### config.mk
export PLATFORM = ihp-sg13g2
export DESIGN_NAME = pc_gen
export DESIGN_NICKNAME = d
export VERILOG_FILES = /design/src/rtl/pc_gen.sv
export SDC_FILE = /design/constraint.sdc
export NUM_CORES = 1
export LEC_CHECK = 0
export ABC_AREA = 0
export BUFFER_PORTS_ARGS = -buffer_cell sg13g2_buf_2
export CAP_MARGIN = 15
export CORE_MARGIN = 24
export CORE_UTILIZATION = 40
export CTS_CLUSTER_DIAMETER = 40
export DETAILED_ROUTE_END_ITERATION = 12
export HOLD_SLACK_MARGIN = 0.05
export PLACE_DENSITY = 0.68
export SYNTH_ARGS = -nofsm -noshare
export SYNTH_HDL_FRONTEND = slang
export SYNTH_SLANG_ARGS = --single-unit
### constraint.sdc
create_clock -name clk -period 1.7 [get_ports clk]
set_input_delay 0.17 -clock clk [delete_from_list [all_inputs] [get_ports clk]]
set_output_delay 0.17 -clock clk [all_outputs]
set_load 0.01 [all_outputs]
### src/rtl/pc_gen.sv
// Fetch-stage program counter: prioritised redirects (trap > EX > ID), sequential stepping,
// stall/ready hold with capture of redirects that arrive while the PC is frozen.
module pc_gen #(
   parameter int unsigned      XLEN         = 32,
   parameter logic [XLEN-1:0]  RESET_VECTOR = '0,
   parameter bit               C_EXT        = 1'b0
) (
   input  logic            clk,
   input  logic            rst,
   input  logic            stall,
   input  logic            trap_valid,
   input  logic [XLEN-1:0] trap_addr,
   input  logic            ex_redir_valid,
   input  logic [XLEN-1:0] ex_redir_addr,
   input  logic            id_redir_valid,
   input  logic [XLEN-1:0] id_redir_addr,
   input  logic            inst_len2,
   input  logic            if_req_ready,
   output logic            if_req_valid,
   output logic [XLEN-1:0] pc_out,
   output logic [XLEN-1:0] pc_seq,
   output logic            redir_pending
);

   typedef enum logic [1:0] {StBoot, StRun, StHold} state_t;

   // Low address bits that a target may not carry.
   localparam logic [XLEN-1:0] AlignMask = C_EXT ? ~XLEN'(1) : ~XLEN'(3);

   localparam logic [1:0] PrioNone = 2'd0;
   localparam logic [1:0] PrioId   = 2'd1;
   localparam logic [1:0] PrioEx   = 2'd2;
   localparam logic [1:0] PrioTrap = 2'd3;

   state_t          state;
   logic [XLEN-1:0] pend_addr;
   logic [1:0]      pend_prio;
   logic [1:0]      new_prio;
   logic [XLEN-1:0] new_addr;
   logic [XLEN-1:0] step;
   logic            adv;
   logic            take_new;

   always_comb begin
      new_prio = PrioNone;
      new_addr = '0;
      if (trap_valid) begin
         new_prio = PrioTrap;
         new_addr = trap_addr & AlignMask;
      end else if (ex_redir_valid) begin
         new_prio = PrioEx;
         new_addr = ex_redir_addr & AlignMask;
      end else if (id_redir_valid) begin
         new_prio = PrioId;
         new_addr = id_redir_addr & AlignMask;
      end
   end

   assign step     = (C_EXT && inst_len2) ? XLEN'(2) : XLEN'(4);
   assign pc_seq   = pc_out + step;
   assign adv      = if_req_valid & if_req_ready & ~stall;
   // pend_prio is PrioNone whenever nothing is pending, so any redirect beats it; ties go to
   // the newer request.
   assign take_new = (new_prio != PrioNone) && (new_prio >= pend_prio);

   always_ff @(posedge clk or negedge rst) begin
      if (!rst) begin
         state         <= StBoot;
         pc_out        <= RESET_VECTOR;
         if_req_valid  <= 1'b0;
         redir_pending <= 1'b0;
         pend_addr     <= '0;
         pend_prio     <= PrioNone;
      end else begin
         unique case (state)
            StBoot: begin
               state        <= StRun;
               if_req_valid <= 1'b1;
            end
            StRun, StHold: begin
               if (adv) begin
                  if (take_new) begin
                     pc_out <= new_addr;
                  end else if (redir_pending) begin
                     pc_out <= pend_addr;
                  end else begin
                     pc_out <= pc_seq;
                  end
                  redir_pending <= 1'b0;
                  pend_prio     <= PrioNone;
                  state         <= StRun;
               end else begin
                  state <= StHold;
                  if (take_new) begin
                     pend_addr     <= new_addr;
                     pend_prio     <= new_prio;
                     redir_pending <= 1'b1;
                  end
               end
            end
            default: begin
               state        <= StBoot;
               if_req_valid <= 1'b0;
            end
         endcase
      end
   end

endmodule

=== Word-level counts from Yosys, hierarchy flattened ===
Index checks and enable logic that the tools add are counted.

* Shift-type cells: 0
* Muxes and demuxes: 15
* Multiply operators: 0
* Bitwise operators: 4
* Add/subtract/negate cells: 1
* Divide/modulo/power cells: 0
* Eq/ne operators: 2
* Reduce and logical (&&, ||, !) cells: 8
* $lt $le $gt $ge: 1

{| class="wikitable"
|+ Operators by type and width
! cell !! count
|-
| $mux 32 || 5
|-
| $add 32x3->32 const B || 1
|-
| $mux 2 || 5
|-
| $pmux 2 s2 || 1
|-
| $reduce_and 2->1 || 2
|-
| $reduce_bool 2->1 || 2
|-
| $mux 1 || 3
|-
| $reduce_and 3->1 || 1
|-
| $and 1x1->1 || 2
|-
| $eq 2x1->1 const B || 1
|-
| $eq 2x2->1 const B || 1
|-
| $ge 2x2->1 || 1
|-
| $logic_not 2->1 || 1
|-
| $not 1->1 || 2
|-
| $pmux 1 s2 || 1
|-
| $reduce_or 2->1 || 1
|-
| $logic_and 1x1->1 || 1
|}

* Latch bits: 0
* Word-level logic and storage cells: 37
* RAM bits: 0
* Memories: 0
* ROM bits: 0
* Input bits: 104
* Bits in registers: 70

=== Longest topological paths before layout ===
Gate-level depths: netlist of run 1.

* Word-level depth: 7
* Gate-level depth with buffers: 9
* Depth with buffers taken out: 5

=== Worst setup path after synthesis of run 1 ===
Ideal clock, no wire load.

* Path type: register to register
* From: reg pc_out[2]
* To: reg pc_out[31]
* Arrival: 1.250 ns
* Required time: 1.583 ns
* Stages on the path, launching flop included: 8
* Setup slack: 0.332 ns
* Cells stage by stage: dfrbpq_1 > and4_1 > buf_8 > nand4_1 > buf_4 > nor4_2 > xnor2_1 > a21o_1

* Cells in the longest elaborated chain, start to end: 3

{| class="wikitable"
|+ Ends and longest elaborated chain
! element !! line !! source
|-
| from (decl) || 20 || <nowiki>output logic [XLEN-1:0] pc_out,</nowiki>
|-
| from (signal assigned) || 83 || <nowiki>pc_out <= new_addr;</nowiki>
|-
| from (signal assigned) || 85 || <nowiki>pc_out <= pend_addr;</nowiki>
|-
| from (signal assigned) || 87 || <nowiki>pc_out <= pc_seq;</nowiki>
|-
| $add 32x3->32 || 60 || <nowiki>assign pc_seq = pc_out + step;</nowiki>
|-
| via pc_seq[31] || 21 || <nowiki>output logic [XLEN-1:0] pc_seq,</nowiki>
|-
| $mux 32 || 84 || <nowiki>end else if (redir_pending) begin</nowiki>
|-
| $mux 32 || 82 || <nowiki>if (take_new) begin</nowiki>
|}

The timed path passes the listed nets, and every way through them passes these cells.
A chain may end at the register's enable or synchronous reset.

=== Worst setup path in the final report of run 1 ===
* From: reg pc_out[8]
* To: out pc_seq[22]

* Cells in the longest elaborated chain, start to end: 1

{| class="wikitable"
|+ Ends and longest elaborated chain
! element !! line
|-
| $add 32x3->32 || 60
|-
| to (decl) || 21
|}

No other way between the ends.

==> results.yml, run 1 <==
critical_path:
  arrival_ps: 1500
  critPathKind: "reg -> out"
  end_kind: "output port"
  reg2reg_slack_ps: 260
  crit_path_max_fanout: 7
  cp.required_ps: 1530
  critPathLaunchType: "flop"
logic_synthesis:
  seq_area_frac_synth: 0.400
  synth_top_cell_area_share: 0.400
  synth_top_area_cell: "dfrbpq_1"
  synth_most_common_cell: "dfrbpq_1"
  avgSynthCellArea_um2: 15.4
  netlist_instances: 524
  synth_area_mm2: 0.00808
  ys.flop_type: "dfrbpq_1"
  synth_cell_types: 32
  synth_seq_cells: 66
  synthTopCellsByArea: "dfrbpq_1 (40%), mux2_1 (8.5%), a22oi_1 (5.2%), xnor2_1 (4.7%), o21ai_1 (4.0%)"
  netlist_top_cells_count: "dfrbpq_1 (66), a22oi_1 (39), nand2_1 (39)"
  synth_warnings: 1
power:
  p_leak_nw: 610
  swShare: 0.298
  p_per_area_mw_per_mm2: 809
  internal_power_mw: 6.17
  clkPwrFrac: 0.230
  p_sw_mw: 2.61
  total_power_mw: 8.78
  combPwrFrac: 0.365
  power_frac_seq: 0.405
  ir_drop_uv: 17100
place:
  hpwl_mm: 19.1
  gp_congestion: 0.553
  port_buffers: 158
floorplanning:
  die_area_mm2: 0.0361
  die_y_um: 190
  die_w_um: 190
  rows: 36
  core_mm2: 0.0193
  ios: 170
  initial_utilization: 0.418
  tapCellCount: 0
timing:
  final.period_utilization: 0.982
  fin_worst_skew_ps: 3.42
  finalHoldViolCount: 0
  tightest_slew_ps: 380
  final.setup.tns_ps: 0
  finalCriticalPeriod_ps: 1670
  finalSetupViolCount: 0
  hold_slack_ps: 127
  drv_fanout: 1
  slew_headroom: 0.849
  fmax_mhz: 599
  drv_slew: 0
  rsz0062_at_grt: "yes"
routing:
  ant_nets: 0
  num_vias: 4812
  totalWireLength_mm: 23.6
  metal3_length_mm: 9.41
  drc: 0
  wl_per_cell_um: 30.4
  wl_metal4_um: 728
  drtPass1Iterations: 5
  wl_metal2_mm: 13.5
  via_per_inst: 6.19
  drtIter0Drc: 291
status:
  violations: "fanout limit"
  status: "finished, violations left"
clocking:
  clockBufferDepth: 2
  cts.sinks: 66
  h-tree-depth: 4
  numCtsBuffers: 17
  clk_pin_slew_ps: 30
  clock-root-buffer: "buf_8"
  clock_latency_ps: 290
  cts_tree: "built"
  cts_hold_buf: 0
final_layout:
  area_delta_synth_final_pct: 34.3
  final_nets: 869
  drive_gt1_frac: 0.275
  antennaDiodeCount: 0
grt:
  grt_max_degree: 17
  grt_pass1_vias: 4784
  globalRouteOverflowTotal: 0
  grt_pass1_wl_mm: 34.7
  grt.total_usage: 0.0855
  antenna_found_initial: 0
min_path:
  hold_class: "in -> async"
job:
  maxCapViolations: 0
-- registers in the layout, indices dropped and copies added (netlist names) --
| signal | flops |
|---|---|
| pend_prio | 2 |
| pc_out | 30 |
| pend_addr | 30 |
| if_req_valid | 1 |
| redir_pending | 1 |
| state | 2 |
-- what timing repair did --
item	4_1_cts	5_1_grt
setup buffers	7	25
gates resized for setup	11	15
pin swaps	5	16
setup endpoints to repair	14	14
-- stage by stage --
step | worst slack [ps] | area [um2] | instances | utilization
finish | 29.8 | 10800 | 777 | 0.561
global route | -34.5 | 10800 | 777 | 0.561
CTS | 0.554 | 10600 | 752 | 0.548
detailed placement | 126 | 9690 | 714 | 0.501
global placement | 166 | 9690 | 714 | 0.501
floorplan | 332 | 8100 | 527 | -
-- layout by cell type, fill, tap and decap left out, types with 2 or more instances in the layout --
cell type	synthesis	routed
buf_2	13	165
buf_1	34	100
dfrbpq_1	66	53
inv_1	31	45
nand2_1	39	39
a22oi_1	39	39
mux2_1	38	38
o21ai_1	36	36
a21oi_1	31	31
xnor2_1	26	26
nor2_1	26	25
a221oi_1	18	18
and2_1	16	16
a21o_1	16	16
buf_16	0	16
nor2b_1	15	15
nand4_1	13	13
dfrbpq_2	0	13
or3_1	10	10
nand3b_1	9	9
nand3_1	8	8
nor3_2	5	6
nor4_2	3	5
nand2b_1	5	5
xor2_1	4	4
and3_1	4	4
nor3_1	5	4
tielo	1	4
and4_2	0	3
or2_1	3	3
buf_4	1	3
buf_8	2	2
-- critical path, stage by stage, from the launching register on --
cell	delay (ps)
dfrbpq_2	210
and4_2	210
nand4_1	130
buf_4	130
buf_1	110
nor3_2	120
xnor2_1	160
buf_2	130
-- power by group through the flow --
stage / Clock, mW / Combinational, mW / Sequential [mW]
final: 2.02 / 3.20 / 3.56
after global routing: 2.11 / 3.51 / 3.62
after global placement: 0 / 3.00 / 3.53
after floorplan: 0 / 1.91 / 3.50
after detailed placement: 0 / 3.06 / 3.56
after CTS: 2.04 / 3.11 / 3.56
-- layer usage --
layer	vias to the layer above	part of all wire	track usage
Metal4	2	0.031	0
Metal2	2261	0.57	0.232
Metal5	-	0.000085	0
Metal1	2408	-	-
Metal3	141	0.40	0.122
-- layout make-up --
class                   count  area [um2]
fillers                  1050        8490
multi-input cells         376        4280
flip-flops and latches     66        3260
repair buffers            269        2290
clock buffers              17         749
inverters                  31         169
clock inverters            14        76.2
tie cells                   4        29.0
-- cells by family (layout without fill, tap and decap cells) --
family,Yosys count,after routing,synth area share
other cells,1,4,0.000899
buf+inv,81,331,0.0737
compound gates,140,140,0.185
mux,38,38,0.0854
flops,66,66,0.400
xor+xnor,30,30,0.0539
simple gates,168,168,0.200
-- worst paths after layout --
path | depth (start not counted) | endpoint | from
min in group clk | 4 | pend_addr[22]$_DFFE_PN0P_ | trap_addr[22]
max reg2reg | 6 | pend_addr[7]$_DFFE_PN0P_ | state[0]$_DFF_PN0_
max in group asynchronous | 3 | pc_out[31]$_DFFE_PN0P_ | rst
max | 7 | pc_seq[22] | pc_out[8]$_DFFE_PN0P_
min | 1 | pend_addr[3]$_DFFE_PN0P_ | rst
min reg2reg | 1 | if_req_valid$_DFFE_PN0N_ | state[1]$_DFF_PN0_
(Power assumes the default switching activity.)
==> inputs of run 2 (changes only) <==
--- a/config.mk
+++ b/config.mk
@@ -12,6 +12,7 @@
 export CORE_UTILIZATION = 40
 export CTS_CLUSTER_DIAMETER = 40
 export DETAILED_ROUTE_END_ITERATION = 12
+export GPL_TIMING_DRIVEN = 0
 export HOLD_SLACK_MARGIN = 0.05
 export PLACE_DENSITY = 0.68
 export SYNTH_ARGS = -nofsm -noshare
==> run 2 against run 1 <==
Compared with the run above:
- the flow finishes with violations (fanout limit, setup timing)
- final area up 3.4%
- hold slack better by 50 ps
- power up 3.0%
- critical path depth up 3
- via count up 7.3%
- wire length up 14%
- sequential share of layout area down 1.0 points
- sequential cell count unchanged
- global-route usage up 1.3 points
- setup slack worse by 110 ps
- clock power about the same
- combinational power up 9.1%
- critical path type unchanged
==> results.yml, run 2 (same netlist as run 1, synthesis figures left out) <==
status:
  status: "finished, violations left"
  violations: "fanout limit, setup timing"
timing:
  finalCriticalPeriod_ps: 1780
  drv_fanout: 1
  finalHoldViolCount: 0
  tightest_slew_ps: 338
  finalSetupViolCount: 5
  hold_slack_ps: 177
  fmax_mhz: 563
  final.setup.tns_ps: -151
  rsz0062_at_grt: "yes"
  fin_worst_skew_ps: 8.69
  slew_headroom: 0.865
  drv_slew: 0
  timing.final.ws_setup_ps: -76.0
  final.period_utilization: 1.04
routing:
  via_per_inst: 6.35
  wl_per_cell_um: 33.2
  drtIter0Drc: 334
  drtPass1Iterations: 4
  num_vias: 5164
  ant_nets: 0
  drc: 0
  totalWireLength_mm: 27.0
grt:
  globalRouteOverflowTotal: 0
  grt_pass1_wl_mm: 39.1
  grt_pass1_vias: 5131
  grt_max_degree: 17
  grt.total_usage: 0.0985
  antenna_found_initial: 0
power:
  total_power_mw: 9.04
  combPwrFrac: 0.386
  internal_power_mw: 6.26
  power_frac_seq: 0.389
  ir_drop_uv: 29400
  p_per_area_mw_per_mm2: 806
  p_sw_mw: 2.78
  p_leak_nw: 586
  clkPwrFrac: 0.225
  swShare: 0.308
place:
  gp_congestion: 0.553
  place_area_mm2: 0.00987
  placed_cells: 732
  hpwl_mm: 21.7
  port_buffers: 157
  dpl_worst_slack_ps: -412
job:
  maxCapViolations: 0
critical_path:
  cpPeakStageDelay_ps: 200
  path_cells: "and4_1 > buf_8 > nand4_1 > buf_2 > buf_8 > buf_16 > nor4_2 > xnor2_1 > inv_1 > buf_2"
  arrival_ps: 1610
  crit_path_max_fanout: 5
  critPathLaunchType: "flop"
  cp.required_ps: 1530
  critPathKind: "reg -> out"
  slowest_stage: "dfrbpq_2"
  end_kind: "output port"
  ff2ff_path_depth: 7
final_layout:
  final_cell_mix: "buf_2 (171), buf_1 (126), dfrbpq_1 (54), inv_1 (45)"
  area_delta_synth_final_pct: 38.9
  antennaDiodeCount: 0
  final_nets: 905
  top_regs: "pc_out: 30 flops, pend_addr: 30 flops"
  layout_commonest_cell: "buf_2"
  fin_cells: 813
  fillers: 1065
  drive_gt1_frac: 0.272
  post-route-util: 0.580
  fin_area_mm2: 0.0112
floorplanning:
  ios: 170
  die_w_um: 190
  rows: 36
  initial_utilization: 0.418
  tapCellCount: 0
  die_area_mm2: 0.0361
  core_mm2: 0.0193
  die_y_um: 190
clocking:
  clock-root-buffer: "buf_8"
  clock_latency_ps: 300
  clockBufferDepth: 2
  cts.sinks: 66
  numCtsBuffers: 17
  cts_tree: "built"
  h-tree-depth: 4
  clk_pin_slew_ps: 30
min_path:
  min_path_cells: 4
  hold_class: "in -> reg"
[run 2: changes by cell type in the layout (fill, tap and decap cells not counted)]
cell | previous run | this run
buf_2 | 165 | 171
buf_4 | 3 | 1
and4_2 | 3 | 1
and4_1 | 1 | 3
buf_8 | 2 | 7
buf_16 | 16 | 17
dfrbpq_1 | 53 | 54
buf_1 | 100 | 126
dfrbpq_2 | 13 | 12
[run 2: cell type report]
type	instances	area, um2	area share
buffer	49	441	0.0393
inverter	31	169	0.0150
multi-input combinational	376	4270	0.381
clock buffer	17	749	0.0668
tie	4	29.0	0.00259
timing repair buffer	256	2230	0.198
clock inverter	14	76.2	0.00679
sequential	66	3260	0.290
[run 2: repair_timing]
action                                 4_1_cts  5_1_grt
setup endpoints to repair                   29       17
pin swaps                                   17       17
setup buffers                               27       28
resized for setup                           21       14
hold buffers                                 0        0
endpoints found under the hold margin        0        0
[run 2: power by group through the flow]
stage          clock, mW  combinational, mW  sequential, mW
6_report            2.04               3.49            3.52
5_1_grt             2.12               3.81            3.58
4_1_cts             2.04               3.38            3.52
3_5_place_dp           0               3.25            3.54
3_3_place_gp           0               3.07            3.51
2_1_floorplan          0               1.91            3.50
[run 2: routing by layer]
metal	track usage	wire length [um]	vias to the layer above
Metal2	0.262	14800	2480
Metal1	-	-	2483
Metal5	0.000194	29	-
Metal3	0.141	10900	197
Metal4	0.00492	1300	4
[run 2: worst max-delay path: cells and delay by family (launching register included)]
family	cells	cell delay [ps]
XOR/XNOR	1	150
flip-flops	1	200
AND/OR/NAND/NOR	3	460
buffers and inverters	6	480
[run 2: final timing paths]
| check | start | endpoint | slack (ps) |
|---|---|---|---|
| min in group asynchronous | rst | pend_addr[10]$_DFFE_PN0P_ | 300 |
| max in group asynchronous | rst | pend_addr[19]$_DFFE_PN0P_ | 820 |
| min | trap_addr[30] | pend_addr[30]$_DFFE_PN0P_ | 180 |
| max | pc_out[7]$_DFFE_PN0P_ | pc_seq[24] | -80 |
| min reg2reg | state[0]$_DFF_PN0_ | if_req_valid$_DFFE_PN0N_ | 310 |
| max reg2reg | state[0]$_DFF_PN0_ | pend_addr[8]$_DFFE_PN0P_ | 110 |
==> inputs of run 3 (changes only) <==
--- a/config.mk
+++ b/config.mk
@@ -8,6 +8,7 @@
 export ABC_AREA = 0
 export BUFFER_PORTS_ARGS = -buffer_cell sg13g2_buf_2
 export CAP_MARGIN = 15
+export CORE_ASPECT_RATIO = 1.5
 export CORE_MARGIN = 24
 export CORE_UTILIZATION = 40
 export CTS_CLUSTER_DIAMETER = 40
==> run 3 against run 2 <==
Compared with the run above:
- the flow still finishes with violations (fanout limit, setup timing)
- setup slack gained 29 ps
- clock skew grew 3.0 ps
- via count grew 0.35%
- power grew 0.67%
- final area grew 0.24%
==> results.yml, run 3 (same netlist as run 1, synthesis figures left out) <==
power:
  p_sw_mw: 2.81
  combPwrFrac: 0.387
  ir_drop_uv: 20000
  power_frac_seq: 0.388
  swShare: 0.309
  p_leak_nw: 600
  p_per_area_mw_per_mm2: 809
  internal_power_mw: 6.29
  clkPwrFrac: 0.224
final_layout:
  layout_commonest_cell: "buf_2"
  seq_area_mm2: 0.00326
  post-route-util: 0.572
  antennaDiodeCount: 0
  fillers: 1100
  drive_gt1_frac: 0.276
  fin_area_mm2: 0.0112
  multi_input_area_mm2: 0.00427
  final_nets: 910
  area_delta_synth_final_pct: 39.3
  top_regs: "pc_out: 30 flops, pend_addr: 30 flops"
  fin_cells: 818
  final_cell_mix: "buf_2 (175), buf_1 (128), dfrbpq_1 (51), inv_1 (45)"
critical_path:
  slowest_stage: "dfrbpq_2"
  end_kind: "output port"
  crit_path_max_fanout: 8
  arrival_ps: 1580
  cp.required_ps: 1530
  critPathLaunchType: "flop"
  path_cells: "and4_1 > buf_8 > nand4_1 > buf_2 > buf_8 > buf_16 > nor3_1 > xnor2_1 > buf_2"
  critPathKind: "reg -> out"
  cpPeakStageDelay_ps: 210
routing:
  drtIter0Drc: 364
  wl_per_cell_um: 33.9
  num_vias: 5182
  ant_nets: 0
  drc: 0
  drtPass1Iterations: 4
  totalWireLength_mm: 27.8
  via_per_inst: 6.33
timing:
  rsz0062_at_grt: "yes"
  hold_slack_ps: 163
  timing.final.ws_setup_ps: -46.6
  finalSetupViolCount: 5
  finalCriticalPeriod_ps: 1750
  final.period_utilization: 1.03
  drv_fanout: 1
  drv_slew: 0
  slew_headroom: 0.856
  tightest_slew_ps: 361
  fin_worst_skew_ps: 11.7
  finalHoldViolCount: 0
  fmax_mhz: 573
  final.setup.tns_ps: -153
clocking:
  numCtsBuffers: 17
  h-tree-depth: 4
  cts.sinks: 66
  clockBufferDepth: 2
  clock_latency_ps: 300
  clk_pin_slew_ps: 30
  cts_hold_buf: 0
  cts_tree: "built"
  clock-root-buffer: "buf_8"
grt:
  antenna_found_initial: 0
  grt.total_usage: 0.101
  grt_pass1_wl_mm: 39.4
  grt_max_degree: 17
  grt_pass1_vias: 5136
  globalRouteOverflowTotal: 0
place:
  hpwl_mm: 22.6
  gp_congestion: 0.579
  placed_cells: 733
  port_buffers: 157
  place_area_mm2: 0.00988
floorplanning:
  die_y_um: 222
  core_mm2: 0.0197
  rows: 45
  die_area_mm2: 0.0364
  ios: 170
  initial_utilization: 0.410
  die_w_um: 164
  tapCellCount: 0
status:
  status: "finished, violations left"
  violations: "fanout limit, setup timing"
min_path:
  hold_class: "in -> reg"
job:
  maxCapViolations: 0
run 3: cell types whose count changed in the layout (fill, tap and decap cells not counted):
cell	previous run	this run
buf_8	7	6
nor3_2	6	5
nor3_1	4	5
nor2_1	25	24
and4_1	3	4
buf_1	126	128
dfrbpq_2	12	15
dfrbpq_1	54	51
and4_2	1	0
buf_2	171	175
nor2_2	1	2
run 3: cell type report:
class	count	area share
multi-input combinational	376	0.380
sequential	66	0.290
timing repair buffer	261	0.200
clock buffer	17	0.0666
buffer	49	0.0392
inverter	31	0.0150
clock inverter	14	0.00678
tie	4	0.00258
run 3: stage by stage:
| step | setup slack [ps] | power [mW] |
|---|---|---|
| after floorplan | 332 | 5.41 |
| after global placement | 10.9 | 6.60 |
| after detailed placement | -368 | 6.83 |
| after CTS | -74.6 | 8.97 |
| after global routing | -108 | 9.56 |
| final | -46.6 | 9.10 |
run 3: power by group through the flow:
| stage | clock network [mW] | registers (mW) | logic, mW |
|---|---|---|---|
| 4_1_cts | 2.04 | 3.52 | 3.41 |
| 3_3_place_gp | 0 | 3.52 | 3.08 |
| 6_report | 2.04 | 3.53 | 3.53 |
| 2_1_floorplan | 0 | 3.50 | 1.91 |
| 3_5_place_dp | 0 | 3.55 | 3.27 |
| 5_1_grt | 2.12 | 3.59 | 3.85 |
run 3: worst paths after layout:
kind,startpoint,to,slack [ps],cells past startpoint
worst max-delay path,pc_out[9]$_DFFE_PN0P_,pc_seq[30],-50,9
worst min-delay path,trap_addr[17],pend_addr[17]$_DFFE_PN0P_,160,4
worst max register to register,state[1]$_DFF_PN0_,pc_out[27]$_DFFE_PN0P_,130,8
worst min register to register,state[0]$_DFF_PN0_,if_req_valid$_DFFE_PN0N_,300,1
max in group asynchronous,rst,pend_addr[27]$_DFFE_PN0P_,750,5
min in group asynchronous,rst,pc_out[16]$_DFFE_PN0P_,370,3
run 3: critical path, delay by kind of cell, from the launching register on:
kind | cells | cell delay, ps
xor gates and xnor gates | 1 | 130
buffers and inverters | 5 | 510
DFF | 1 | 210
and+or+nand+nor | 3 | 440
run 3: timing repair:
action / CTS / global route
endpoints found under the setup margin: 26 / 40
pin swaps: 15 / 21
setup buffers: 21 / 35
resized for setup: 21 / 19
run 3: metal layers:
layer,track usage,wire length [um],vias up
Metal1,-,-,2496
Metal2,0.250,13700,2437
Metal3,0.155,12200,245
Metal4,0.00919,1860,4
Metal5,0,9,-
